## config.mk

```make
export PLATFORM = asap7
export DESIGN_NAME = alu_seq
export DESIGN_NICKNAME = d
export VERILOG_FILES = /design/src/rtl/alu_pkg.sv /design/src/rtl/alu_muldiv_iter.sv /design/src/rtl/alu_seq.sv
export SDC_FILE = /design/constraint.sdc
export NUM_CORES = 1
export LEC_CHECK = 0
export BUFFER_PORTS_ARGS = -buffer_cell BUFx4_ASAP7_75t_R
export CORE_ASPECT_RATIO = 0.9
export CORE_MARGIN = 1.2
export CORE_UTILIZATION = 25
export CORNER = TC
export CTS_BUF_LIST = BUFx8_ASAP7_75t_R BUFx16f_ASAP7_75t_R
export CTS_CLUSTER_DIAMETER = 25
export CTS_CLUSTER_SIZE = 8
export DETAILED_ROUTE_END_ITERATION = 7
export PLACE_DENSITY = 0.5
export SYNTH_ARGS = -nofsm -noshare
export SYNTH_HDL_FRONTEND = slang
export SYNTH_SLANG_ARGS = --single-unit
```

## constraint.sdc

```tcl
# times in ps, capacitances in fF
create_clock -name clk -period 920 [get_ports clk]
set_clock_uncertainty 10 [all_clocks]
set_input_delay 230 -clock clk [delete_from_list [all_inputs] [get_ports clk]]
set_output_delay 230 -clock clk [all_outputs]
set_load 0.5 [all_outputs]
```

## src/rtl/alu_pkg.sv

```systemverilog
// Shared definitions for the alu_seq datapath: op codes, handshake states and op classification.
// Used by alu_seq and alu_muldiv_iter.
package alu_pkg;

    localparam logic [3:0] OP_AND   = 4'b0000;
    localparam logic [3:0] OP_OR    = 4'b0001;
    localparam logic [3:0] OP_ADD   = 4'b0010;
    localparam logic [3:0] OP_LUI   = 4'b0011;
    localparam logic [3:0] OP_SLTS  = 4'b0100;
    localparam logic [3:0] OP_NOR   = 4'b0101;
    localparam logic [3:0] OP_SUB   = 4'b0110;
    localparam logic [3:0] OP_SLT   = 4'b0111;
    localparam logic [3:0] OP_MULTU = 4'b1000;
    localparam logic [3:0] OP_DIVU  = 4'b1001;
    localparam logic [3:0] OP_XOR   = 4'b1010;

    typedef enum logic [1:0] {
        IDLE = 2'd0,
        BUSY = 2'd1,
        DONE = 2'd2
    } state_e;

    function automatic logic is_multicycle(input logic [3:0] op);
        return (op == OP_MULTU) || (op == OP_DIVU);
    endfunction

endpackage

```

## src/rtl/alu_muldiv_iter.sv

```systemverilog
// Iterative unsigned multiply (shift-add) and divide (restoring), one step per clock.
// hi/lo share one double-width shift register; done is raised once all WIDTH steps are complete.
module alu_muldiv_iter
    import alu_pkg::*;
#(
    parameter int unsigned WIDTH = 32
) (
    input  logic             clk,
    input  logic             rst_n,
    input  logic             start,
    input  logic [3:0]       op,
    input  logic [WIDTH-1:0] a,
    input  logic [WIDTH-1:0] b,
    output logic             busy,
    output logic             done,
    output logic [WIDTH-1:0] hi,
    output logic [WIDTH-1:0] lo,
    output logic             div_by_zero
);

    localparam int unsigned CNT_W = $clog2(WIDTH) + 1;

    logic [2*WIDTH-1:0] p_q, p_d;
    logic [WIDTH-1:0]   b_q;
    logic               div_q;
    logic               dbz_q;
    logic               busy_q;
    logic [CNT_W-1:0]   cnt_q;
    logic               last;

    logic [WIDTH-1:0]   addend;
    logic [WIDTH:0]     add_sum;
    logic [WIDTH:0]     shifted;
    logic [WIDTH:0]     trial;

    assign last = busy_q && (cnt_q == CNT_W'(WIDTH));

    // A zero divisor needs no special case: every trial succeeds, so the
    // quotient fills with ones and the dividend shifts whole into the remainder.
    always_comb begin
        addend  = p_q[0] ? b_q : '0;
        add_sum = {1'b0, p_q[2*WIDTH-1:WIDTH]} + {1'b0, addend};
        shifted = p_q[2*WIDTH-1:WIDTH-1];
        trial   = shifted - {1'b0, b_q};
        p_d     = p_q;
        if (div_q) begin
            if (shifted >= {1'b0, b_q}) begin
                p_d = {trial[WIDTH-1:0], p_q[WIDTH-2:0], 1'b1};
            end else begin
                p_d = {shifted[WIDTH-1:0], p_q[WIDTH-2:0], 1'b0};
            end
        end else begin
            p_d = {add_sum, p_q[WIDTH-1:1]};
        end
    end

    always_ff @(posedge clk) begin
        if (!rst_n) begin
            p_q    <= '0;
            b_q    <= '0;
            div_q  <= 1'b0;
            dbz_q  <= 1'b0;
            busy_q <= 1'b0;
            cnt_q  <= '0;
        end else if (start) begin
            p_q    <= {{WIDTH{1'b0}}, a};
            b_q    <= b;
            div_q  <= (op == OP_DIVU);
            dbz_q  <= (op == OP_DIVU) && (b == '0);
            busy_q <= 1'b1;
            cnt_q  <= '0;
        end else if (busy_q) begin
            if (last) begin
                busy_q <= 1'b0;
            end else begin
                p_q   <= p_d;
                cnt_q <= cnt_q + 1'b1;
            end
        end
    end

    assign busy        = busy_q;
    assign done        = last;
    assign hi          = p_q[2*WIDTH-1:WIDTH];
    assign lo          = p_q[WIDTH-1:0];
    assign div_by_zero = dbz_q;

endmodule

```

## src/rtl/alu_seq.sv

```systemverilog
// Multi-cycle ALU with valid/ready handshakes: registered single-cycle ops plus iterative MULTU/DIVU.
// Optional signed-overflow output ovf is built when ALU_SEQ_OVF_EN is defined.
module alu_seq
    import alu_pkg::*;
#(
    parameter int unsigned WIDTH = 32
) (
    input  logic             clk,
    input  logic             rst_n,
    input  logic             in_valid,
    output logic             in_ready,
    input  logic [3:0]       op,
    input  logic [WIDTH-1:0] a,
    input  logic [WIDTH-1:0] b,
    output logic             out_valid,
    input  logic             out_ready,
    output logic [WIDTH-1:0] result,
    output logic [WIDTH-1:0] result_hi,
    output logic             zero,
`ifdef ALU_SEQ_OVF_EN
    output logic             ovf,
`endif
    output logic             div_by_zero
);

    localparam int unsigned HALF = WIDTH / 2;

    state_e           state_q, state_d;
    logic [WIDTH-1:0] result_q;
    logic [WIDTH-1:0] result_hi_q;
    logic             zero_q;
    logic             dbz_q;

    logic             accept;
    logic             accept_mc;
    logic [WIDTH-1:0] sum;
    logic [WIDTH-1:0] diff;
    logic [WIDTH-1:0] alu_res;
    logic             alu_ovf;

    logic             md_busy;
    logic             md_done;
    logic [WIDTH-1:0] md_hi;
    logic [WIDTH-1:0] md_lo;
    logic             md_dbz;

    assign accept    = in_valid && in_ready;
    assign accept_mc = accept && is_multicycle(op);

    alu_muldiv_iter #(
        .WIDTH(WIDTH)
    ) u_muldiv (
        .clk        (clk),
        .rst_n      (rst_n),
        .start      (accept_mc),
        .op         (op),
        .a          (a),
        .b          (b),
        .busy       (md_busy),
        .done       (md_done),
        .hi         (md_hi),
        .lo         (md_lo),
        .div_by_zero(md_dbz)
    );

    always_comb begin
        sum     = a + b;
        diff    = a - b;
        alu_res = '0;
        alu_ovf = 1'b0;
        unique case (op)
            OP_AND:  alu_res = a & b;
            OP_OR:   alu_res = a | b;
            OP_ADD: begin
                alu_res = sum;
                alu_ovf = (a[WIDTH-1] == b[WIDTH-1]) && (sum[WIDTH-1] != a[WIDTH-1]);
            end
            OP_SUB: begin
                alu_res = diff;
                alu_ovf = (a[WIDTH-1] != b[WIDTH-1]) && (diff[WIDTH-1] != a[WIDTH-1]);
            end
            OP_LUI:  alu_res = {b[HALF-1:0], {HALF{1'b0}}};
            OP_SLT:  alu_res = {{(WIDTH-1){1'b0}}, (a < b)};
            OP_SLTS: alu_res = {{(WIDTH-1){1'b0}}, ($signed(a) < $signed(b))};
            OP_NOR:  alu_res = ~(a | b);
            OP_XOR:  alu_res = a ^ b;
            default: alu_res = '0;
        endcase
    end

    always_ff @(posedge clk) begin
        if (!rst_n) begin
            state_q <= IDLE;
        end else begin
            state_q <= state_d;
        end
    end

    // A transfer out of DONE may coincide with a new acceptance, so DONE can
    // step straight to BUSY or back into DONE without visiting IDLE.
    always_comb begin
        state_d = state_q;
        unique case (state_q)
            IDLE: begin
                if (accept) state_d = accept_mc ? BUSY : DONE;
            end
            BUSY: begin
                if (md_done)       state_d = DONE;
                else if (!md_busy) state_d = IDLE;
            end
            DONE: begin
                if (out_ready) begin
                    if (accept) state_d = accept_mc ? BUSY : DONE;
                    else        state_d = IDLE;
                end
            end
            default: state_d = IDLE;
        endcase
    end

    always_comb begin
        in_ready  = (state_q == IDLE) || ((state_q == DONE) && out_ready);
        out_valid = (state_q == DONE);
    end

    always_ff @(posedge clk) begin
        if (!rst_n) begin
            result_q    <= '0;
            result_hi_q <= '0;
            zero_q      <= 1'b0;
            dbz_q       <= 1'b0;
        end else if (accept && !accept_mc) begin
            result_q    <= alu_res;
            result_hi_q <= '0;
            zero_q      <= (alu_res == '0);
            dbz_q       <= 1'b0;
        end else if ((state_q == BUSY) && md_done) begin
            result_q    <= md_lo;
            result_hi_q <= md_hi;
            zero_q      <= (md_lo == '0);
            dbz_q       <= md_dbz;
        end
    end

`ifdef ALU_SEQ_OVF_EN
    logic ovf_q;

    always_ff @(posedge clk) begin
        if (!rst_n) begin
            ovf_q <= 1'b0;
        end else if (accept && !accept_mc) begin
            ovf_q <= alu_ovf;
        end else if ((state_q == BUSY) && md_done) begin
            ovf_q <= 1'b0;
        end
    end

    assign ovf = ovf_q;
`else
    logic unused_ovf;
    assign unused_ovf = alu_ovf;
`endif

    assign result      = result_q;
    assign result_hi   = result_hi_q;
    assign zero        = zero_q;
    assign div_by_zero = dbz_q;

endmodule

```

==> impl_results.md, run 1 <==
* Post-route ant nets at 0
* Net Sw Frac at 34.3%
* Routability congestion estimate at about 0.62
* Clock power frac at around 29%
* Worst Setup End Kind: flop
* Syn. warnings at 1
* Setup_tns at 0 ps
* CTS root buffer: BUFx8
* WL per Instance at roughly 3.5 um
* Cell internal pwr at 0.000558 W
* Share of cells above drive strength 1 at 44.1%
* Count of port buffers added during placement at 139
* Run status: finished clean
* Syn avg cell area at 0.115 um^2
* Post-DP HPWL at approximately 7600 um
* Rows at 119
* Post-CTS Setup Inserts at 0
* DP Cell Count at around 2800
* CP startpoint kind: input port
* Reg2Reg Depth at 15
* DR vias/cell at between 8 and 9
* Setup violations, final at 0
* Worst-Margin Slew at 257 ps
* Clock Latency Late Sink at a little under 90 ps
* CTS clk-pin slew, worst paths at between 15 and 20 ps
* Largest net degree at the start of global routing at 70
* # H-tree levels at 4
* Ant diodes at 0
* Pwr/cell area at between 2000 and 3000 nW/um^2
* Nets at 2576
* Chip Width at ~38 um
* Max Root-Sink Buffers at 2
* Worst-path fanout max at 10
* P_leak at just under 300 nW
* Netlist Area Pre-Place at 290 um^2
* Hold Vio Cnt, Final at 0
* Tcrit/Tclk final at 82.6%
* Critical path arrival at 811 ps
* All-layer global routing usage at under 10%
* Top cells by count, synth: INVx1, AND2x2, BUFx2
* First-pass GRT wire length at ~14000 um
* RSZ-0062 raised after global routing: no
* Cts repair resizes at 0
* Final Core Density at between 20% and 30%
* Final Instance Area at 306 um^2
* Number of global-route vias before repair at roughly 21000
* Post-DP Area at 299 um^2
* Power share of the sequential group at a little under 30%
* Post-Synthesis Cells at around 2500
* CTS tree: done
* Comb power frac at a little over two fifths
* Largest area contributor in the netlist: DFFHQNx1
* Hold Buf Count CTS at 0
* Hold WC Path Type: reg2reg
* Flop2flop setup slack at 216 ps
* DRT Pass-1 Iters at 6
* Critical Path RT at 971 ps
* FFs w/ async S/R, synth at 0%
* Peak VDD IR at 1.45 mV
* RR Startpoint: u_muldiv.p_q[0]
* Post-route DRC violation count at 0
* Min-Delay Path Depth at 2
* #FFs+latches synth at between 150 and 200
* Final Critical Period at 760 ps
* Sequential area share after synthesis at approximately 17%
* TritonCTS Buffers at 17
* Critical path type: in2reg
* Initial DRC count at between 600 and 700
* Main synth FF type: DFFHQNx1
* Die area at 1330 um^2
* Worst reg2reg endpoint: u_muldiv.p_q[62]
* Yosys top cell area share at 17.4%
* Synth cell types at 43
* # IOs at 140
* Effective utilization at floorplan at 25.2%
* Switching pwr at between 0.0002 and 0.0003 W
* Total power at ~0.00085 W
* Via count at 24500
* Area contributors post-synth: DFFHQNx1, XNOR2x2, AND2x2, AO21x1, OA211x2
* Core area at approximately 1200 um^2
* Max_slew headroom at roughly 20%
* Number of max-cap violations at 0
* Gr ovfl total at 0
* Count leader, synth: INVx1
* Detailed Route WL at ~10000 um
* End of the critical path: zero
* Synthesized net count at approximately 2600
* Die Span Y at 34.7 um
* Worst Setup SP: b[1]
* Final Non-Filler Cells at roughly 2800
* Synth-to-Final Area Change at 5.44%
* Total clock sinks at ~170
* Fin. max-slew vios at 0
* FMAX at 1320 MHz
-- power by group through the flow --
stage               logic (W)  clock network, W  registers (W)
finish               0.000355          0.000244       0.000251
global route         0.000368          0.000254       0.000252
CTS                  0.000354          0.000248       0.000251
detailed placement   0.000353                 0       0.000258
global placement     0.000354                 0       0.000258
floorplan            0.000305                 0       0.000250
-- sequential cells by signal, summed over array words and instances (netlist names) --
| name | cells |
|---|---|
| u_muldiv.div_q | 1 |
| u_muldiv.b_q | 32 |
| state_q | 2 |
| result_hi | 32 |
| u_muldiv.busy | 1 |
| result | 32 |
| u_muldiv.cnt_q | 6 |
| div_by_zero | 1 |
| zero | 1 |
| u_muldiv.p_q | 64 |
| u_muldiv.div_by_zero | 1 |
-- final cells by class --
| cell class | count | area (um^2) |
|---|---|---|
| clock buffers | 19 | 5.95 |
| clock inverters | 13 | 0.846 |
| fillers | 5290 | 846 |
| inverters | 243 | 10.7 |
| multi-input cells | 1901 | 213 |
| flip-flops and latches | 173 | 50.5 |
| well taps | 298 | 8.69 |
| repair buffers | 161 | 16.2 |
-- routing by layer --
| metal | GRT usage (%) | wire [um] |
|---|---|---|
| M2 | 20.3 | 3950 |
| M6 | 0 | 0 |
| M5 | 2.32 | 334 |
| M3 | 16.8 | 4640 |
| M4 | 2.11 | 875 |
| M7 | 0 | 0 |
-- layout by cell type (no fill, tap or decap), types with 74 or more instances in the layout --
master and instances:
NOR2x1 118, OR2x2 74, DFFHQNx1 171, NAND2x1 169
BUFx4 139, MAJx2 89, AND2x2 237, AO21x1 193
OA211x2 142, XNOR2x2 152, OA21x2 96, INVx1 245
-- cell families (layout without fill, tap and decap cells) --
logic type,Yosys count,in the layout,share of synthesized area (%)
buf+inv,459,436,9.16
compound gates,767,767,32.0
xor+xnor,195,195,10.8
flops,173,173,17.4
fa+ha+maj,96,96,4.51
simple gates,843,843,26.2
-- metrics by stage --
step / worst slack, ps / hold slack, ps
2_1_floorplan: 134 / 56.3
3_3_place_gp: 88.6 / 59.4
3_5_place_dp: 85.8 / 58.6
4_1_cts: 175 / 56.9
5_1_grt: 154 / 63.3
6_report: 160 / 58.2
-- worst max-delay path, cell delays in order --
cell     delay (ps)
BUFx4            33
INVx1            20
OA222x2          44
OA31x2           34
OA31x2           38
AO22x1           32
AO211x2          39
AO21x1           23
NAND2x1          10
MAJx2            29
MAJx2            30
FAx1             22
OR5x1            29
OAI21x1          12
AO221x1          37
OR5x1            43
OR5x1            41
OR5x1            41
OAI22x1          16
-- worst min path at each step --
stage | start | end | slack (ps)
5_1_grt | u_muldiv.cnt_q[1] | u_muldiv.cnt_q[1] | 63
3_5_place_dp | u_muldiv.cnt_q[4] | u_muldiv.cnt_q[4] | 59
2_1_floorplan | u_muldiv.cnt_q[4] | u_muldiv.cnt_q[4] | 56
3_3_place_gp | result[18] | result[18] | 59
4_1_cts | u_muldiv.div_by_zero | div_by_zero | 57
6_report | u_muldiv.p_q[1] | result[1] | 58
No activity file was read; power rests on OpenSTA's default activity.
==> inputs of run 2 (changes only) <==
--- a/config.mk
+++ b/config.mk
@@ -5,6 +5,7 @@
 export SDC_FILE = /design/constraint.sdc
 export NUM_CORES = 1
 export LEC_CHECK = 0
+export ABC_AREA = 1
 export BUFFER_PORTS_ARGS = -buffer_cell BUFx4_ASAP7_75t_R
 export CORE_ASPECT_RATIO = 0.9
 export CORE_MARGIN = 1.2
==> constraint.sdc (replaced) <==
# times in ps, capacitances in fF
create_clock -name clk -period 727 [get_ports clk]
set_clock_uncertainty 10 [all_clocks]
set_input_delay 181.75 -clock clk [delete_from_list [all_inputs] [get_ports clk]]
set_output_delay 181.75 -clock clk [all_outputs]
set_load 0.5 [all_outputs]
==> run 2 against run 1 <==
Net effect: cell area is 4.3% higher; worst setup slack lost 54 ps; die area rose by 1.2%; cell count increased by 13%; register-to-register slack worse by 110 ps; combinational power is 19% higher.
==> impl_results.md, run 2 <==
* # IOs at 140
* Number of max-cap violations at 0
* Net Sw Frac at roughly two fifths
* Tcrit/Tclk final at between 80% and 90%
* Final Critical Period at roughly 620 ps
* Netlist Area Pre-Place at between 200 and 300 um^2
* DRT Pass-1 Iters at 4
* Area contributors post-synth: DFFHQNx1, AO21x1, AOI21x1, NOR2x1, NAND2x1
* Final Core Density at between 20% and 30%
* Fillcell total at roughly 5500
* Syn. warnings at 1
* FMAX at between 1500 and 2000 MHz
* RR Startpoint: u_muldiv.p_q[31]
* Hold WC Path Type: reg2reg
* WL per Instance at around 3.3 um
* Initial DRC count at 423
* Syn avg cell area at about 0.11 um^2
* Die area at between 1000 and 1500 um^2
* Post-synthesis adder-cell area fraction at less than 1%
* Yosys top cell area share at between 15 and 20%
* CP startpoint kind: flop
* Commonest non-fill, non-tap cells in the layout: INVx1, AO21x1, NOR2x1
* CTS tree: done
* End of the critical path: u_muldiv.p_q[0]
* Max_slew headroom at between 20% and 30%
* Compound-Gate Fraction of Synth Area at 37.6%
* Clock Latency Late Sink at around 90 ps
* All-layer global routing usage at a little under a tenth
* TritonCTS Buffers at 17
* Critical Path RT at roughly 800 ps
* Hold Vio Cnt, Final at 0
* Post-route DRC violation count at 0
* Detailed Route WL at 10600 um
* Cell internal pwr at roughly 0.00065 W
* Worst Setup End Kind: flop
* Cts repair resizes at 0
* Critical-path top delay cell: BUFx3
* #FFs+latches synth at around 170
* Run status: finished clean
* Synth cell types at 41
* Count of port buffers added during placement at ~140
* Worst reg2reg endpoint: u_muldiv.p_q[0]
* Sequential area share after synthesis at 17.1%
* FFs w/ async S/R, synth at 0%
* Largest register FFs at 64
* Largest reg by FF count: u_muldiv.p_q
* Share of cells above drive strength 1 at 28.0%
* Post-CTS Setup Inserts at 0
* Main synth FF type: DFFHQNx1
* Via count at ~26000
* Count leader, synth: INVx1
* Flop2flop setup slack at 106 ps
* P_leak at 302 nW
* Top cells by count, synth: INVx1, AO21x1, NOR2x1
* Simple-Gate Fraction of Synth Area at 28.4%
* RSZ-0062 raised after global routing: no
* Crit-path max cell delay at 54 ps
* Core area at approximately 1200 um^2
* Crit-path cells: BUFx3 > INVx1 > NOR2x1 > FAx1 > INVx1 > FAx1 > INVx1 > OR3x1 > AOI21x1 > NOR2x1 > OAI21x1 > AOI21x1 > OAI21x1 > AOI21x1 > BUFx3 > AND2x4 > OR3x1 > AOI21x1
* Reg2Reg Depth at 18
* Synthesized net count at ~2900
* # H-tree levels at 4
* Number of global-route vias before repair at 21600
* Power share of the sequential group at ~29%
* CTS clk-pin slew, worst paths at roughly 16 ps
* Max Root-Sink Buffers at 2
* DR vias/cell at roughly 8
* Largest area contributor in the netlist: DFFHQNx1
* Gr ovfl total at 0
* Most common cell after layout, fill and taps aside: INVx1
* Worst-Margin Slew at about 250 ps
* Effective utilization at floorplan at around a quarter
* CTS root buffer: BUFx8
* Largest net degree at the start of global routing at 49
* Pwr/cell area at between 3000 and 4000 nW/um^2
* Routability congestion estimate at around 0.64
* Xor and xnor area share after synthesis at between 6 and 7%
* Setup violations, final at 0
* Fin. max-slew vios at 0
* Most common cell on crit path: AOI21x1
* Post-route ant nets at 0
* Hold Buf Count CTS at 0
* Footprint of the multi-input gates at around 220 um^2
* First-pass GRT wire length at between 10000 and 15000 um
* Critical path type: reg2reg
* FF/Latch Area at between 50 and 60 um^2
* Chip Width at about 39 um
* Clock power frac at about a third
* Worst Setup SP: u_muldiv.p_q[31]
* Switching pwr at 0.000419 W
* Largest family of logic cells by synthesized area: compound AO/OA/AOI/OAI gates
* Peak VDD IR at between 2 and 2.5 mV
* Worst-path fanout max at 38
* Total clock sinks at around 170
* Post-DP HPWL at between 8000 and 9000 um
* Post-Synthesis Cells at between 2000 and 3000
* Setup_tns at 0 ps
* Nets at between 2000 and 3000
* Rows at roughly 120
* Die Span Y at roughly 35 um
* Comb power frac at slightly below 40%
* Synth-to-Final Area Change at 8.50%
* Critical path arrival at 680 ps
* Ant diodes at 0
-- run 2: worst max-delay path, delay by kind of cell (launching register included) --
family / cells / cell delay (ps)
AND/OR/NAND/NOR: 5 / 163
adder cells (fa/ha/maj): 2 / 85
buffers and inverters: 5 / 152
flip-flops: 1 / 48
AO/OA/AOI/OAI: 6 / 128
-- run 2: how the worst min path moves through the flow --
stage / startpoint / end / slack [ps] / depth (start not counted)
2_1_floorplan: u_muldiv.cnt_q[1] / u_muldiv.cnt_q[1] / 50 / 1
3_3_place_gp: u_muldiv.cnt_q[1] / u_muldiv.cnt_q[1] / 51 / 1
4_1_cts: u_muldiv.cnt_q[1] / u_muldiv.cnt_q[1] / 52 / 1
3_5_place_dp: u_muldiv.cnt_q[1] / u_muldiv.cnt_q[1] / 52 / 1
6_report: u_muldiv.cnt_q[1] / u_muldiv.cnt_q[1] / 52 / 1
5_1_grt: u_muldiv.cnt_q[1] / u_muldiv.cnt_q[1] / 56 / 1
-- run 2: final cells by class --
cell class,count,share of cell area [%]
multi-input cells,2075,67.4
flip-flops and latches,173,15.8
inverters,422,5.89
repair buffers,174,5.46
well taps,298,2.72
clock buffers,19,1.82
clock inverters,13,0.881
-- run 2: layer usage --
metal,part of all wire [%],track usage [%],routed length (um),vias to the layer above
M7,0,0,0,-
M6,0.038,0,4,2
M5,2.7,1.77,286,4
M4,10,3.14,1110,158
M3,47,18.3,5010,1519
M2,39,21.6,4180,14400
M1,-,-,-,9396
-- run 2: kinds of logic (layout without fill, tap and decap cells) --
| kind of cell | after synthesis | count (layout) |
|---|---|---|
| AOI/OAI and AO/OA | 1044 | 1044 |
| xor gates and xnor gates | 118 | 118 |
| adders and majority gates | 13 | 13 |
| buffers and inverters | 545 | 628 |
| DFF | 173 | 173 |
| and+or+nand+nor | 900 | 900 |
-- run 2: power groups by stage --
stage | registers (W) | clock network, W | logic (W)
floorplan | 0.000311 | 0 | 0.000350
global placement | 0.000313 | 0 | 0.000421
detailed placement | 0.000313 | 0 | 0.000420
CTS | 0.000304 | 0.000341 | 0.000421
global route | 0.000304 | 0.000350 | 0.000440
finish | 0.000304 | 0.000337 | 0.000423
-- run 2: through the flow --
stage          instance area (um^2)  hold WS (ps)  power, W  worst slack, ps  std cells
3_5_place_dp                    311          51.7  0.000733             57.6       3142
2_1_floorplan                   294          49.6  0.000662              111       2793
3_3_place_gp                    311          51.4  0.000734             59.5       3142
6_report                        319          51.9   0.00106              106       3174
4_1_cts                         319          52.5   0.00107              118       3174
5_1_grt                         319          56.2   0.00109             83.5       3174
==> inputs of run 3 (changes only) <==
--- a/config.mk
+++ b/config.mk
@@ -7,7 +7,7 @@
 export LEC_CHECK = 0
 export ABC_AREA = 1
 export BUFFER_PORTS_ARGS = -buffer_cell BUFx4_ASAP7_75t_R
-export CORE_ASPECT_RATIO = 0.9
+export CORE_ASPECT_RATIO = 1.1
 export CORE_MARGIN = 1.2
 export CORE_UTILIZATION = 25
 export CORNER = TC
==> run 3 against run 2 <==
Net effect: clock power barely moved; via count fell by 1.2%; non-clock buffer count shrank 1; power increased by 0.21%; global-route usage increased by 0.12 points; worst setup slack better by 4.9 ps; combinational power up 1%.
==> impl_results.md, run 3 (synthesized netlist as in run 2, its figures left out) <==
* Routability congestion estimate at between 0.6 and 0.7
* Total power at 0.00107 W
* Run status: finished clean
* Critical path arrival at ~670 ps
* Fin. max-slew vios at 0
* Commonest non-fill, non-tap cells in the layout: INVx1, AO21x1, NOR2x1
* Tcrit/Tclk final at 84.8%
* Final Core Density at between 20% and 30%
* Net Sw Frac at about two fifths
* Setup violations, final at 0
* FMAX at roughly 1600 MHz
* Number of global-route vias before repair at 21900
* Peak VDD IR at about 1.5 mV
* RR Startpoint: u_muldiv.p_q[31]
* DRT Pass-1 Iters at 4
* Total clock sinks at 173
* Worst-Margin Slew at 203 ps
* Critical Path RT at ~780 ps
* Setup ws final at roughly 110 ps
* Chip Width at 35.1 um
* Max_slew headroom at between 30 and 40%
* CTS clk-pin slew, worst paths at roughly 15 ps
* DR vias/cell at between 7 and 8
* Via count at 25200
* Critical path type: in2reg
* Worst Setup End Kind: flop
* Rows at 132
* Power share of the sequential group at 28.5%
* # IOs at 140
* Gr ovfl total at 0
* Count of port buffers added during placement at between 100 and 150
* Die area at ~1300 um^2
* CP startpoint kind: input port
* # H-tree levels at 4
* Switching pwr at between 0.0004 and 0.0005 W
* Worst Setup SP: b[9]
* Hold WC Path Type: reg2reg
* Pre-CTS setup slack at approximately 32 ps
* Post-route ant nets at 0
* Setup_tns at 0 ps
* Cell internal pwr at around 0.00064 W
* Pwr/cell area at roughly 3300 nW/um^2
* Synth-to-Final Area Change at 8.91%
* All-layer global routing usage at 9.32%
* P_leak at about 300 nW
* Final Critical Period at 616 ps
* Nets at 2941
* Hold Startpoint: u_muldiv.cnt_q[1]
* Detailed Route WL at around 11000 um
* Ant diodes at 0
* RSZ-0062 raised after global routing: no
* Initial DRC count at between 400 and 500
* Post-DP HPWL at just under 9000 um
* WL per Instance at between 3 and 4 um
* Max Root-Sink Buffers at 2
* TritonCTS Buffers at 17
* Share of cells above drive strength 1 at 28.0%
* Die Span Y at 38.4 um
* Cts repair resizes at 0
* Number of max-cap violations at 0
* Hold Vio Cnt, Final at 0
* Worst-path fanout max at 7
* Largest net degree at the start of global routing at 63
* Hold Buf Count CTS at 0
* Clock Latency Late Sink at 92 ps
* Comb power frac at ~40%
* CTS root buffer: BUFx8
* Worst hold slack at between 50 and 60 ps
* Post-route DRC violation count at 0
* Largest reg by FF count: u_muldiv.p_q
* Clock power frac at 31.4%
* First-pass GRT wire length at between 10000 and 15000 um
* Effective utilization at floorplan at 25.3%
* Largest register FFs at 64
* CTS tree: done
* Most common cell after layout, fill and taps aside: INVx1
* Post-CTS Setup Inserts at 0
* Core area at about 1200 um^2
==> run 3: per-layer routing <==
layer / global-route usage (%) / wire [um] / up-vias
M2: 20.7 / 4060 / 14200
M7: 0 / 2 / -
M6: 0 / 3 / 2
M3: 19.8 / 5420 / 1413
M1: - / - / 9394
M5: 2.32 / 375 / 4
M4: 2.17 / 883 / 204
==> run 3: power groups by stage <==
stage | sequential, W | combinational, W | clock [W]
floorplan | 0.000311 | 0.000350 | 0
global placement | 0.000313 | 0.000425 | 0
detailed placement | 0.000313 | 0.000425 | 0
CTS | 0.000304 | 0.000426 | 0.000338
global route | 0.000304 | 0.000444 | 0.000347
finish | 0.000304 | 0.000428 | 0.000335
==> run 3: critical path, stage by stage <==
cell and delay [ps]:
BUFx4 30, NOR2x2 26, INVx1 14, NAND2x1 28, NAND2x1 29, NOR2x1 25
AND2x2 25, OAI21x1 22, AOI21x1 27, OAI21x1 17, AO21x1 28, OA21x2 19
FAx1 30, OR3x1 26, AND4x1 33, OAI21x1 17, NOR3x1 16, NAND3x1 19
NOR3x1 18, NAND3x1 13, AOI21x1 13
==> run 3: path summary, 6_finish.rpt <==
kind,endpoint,slack (ps),cells past startpoint
max,zero,111,21
min,u_muldiv.cnt_q[1],52,1
max reg2reg,u_muldiv.p_q[0],136,18
min reg2reg,u_muldiv.cnt_q[1],52,1
==> run 3: layout make-up <==
| type | count | area, um^2 |
|---|---|---|
| fill | 5608 | 842 |
| multi-input combinational | 2075 | 215 |
| sequential | 173 | 50.5 |
| inverter | 422 | 18.8 |
| timing repair buffer | 173 | 17.5 |
| tap | 331 | 9.65 |
| clock buffer | 17 | 5.31 |
| clock inverter | 15 | 3.51 |
==> run 3: per-stage QoR <==
stage / cell area, um^2 / cells
2_1_floorplan: 294 / 2793
3_3_place_gp: 312 / 3174
3_5_place_dp: 312 / 3174
4_1_cts: 320 / 3206
5_1_grt: 320 / 3206
6_report: 320 / 3206
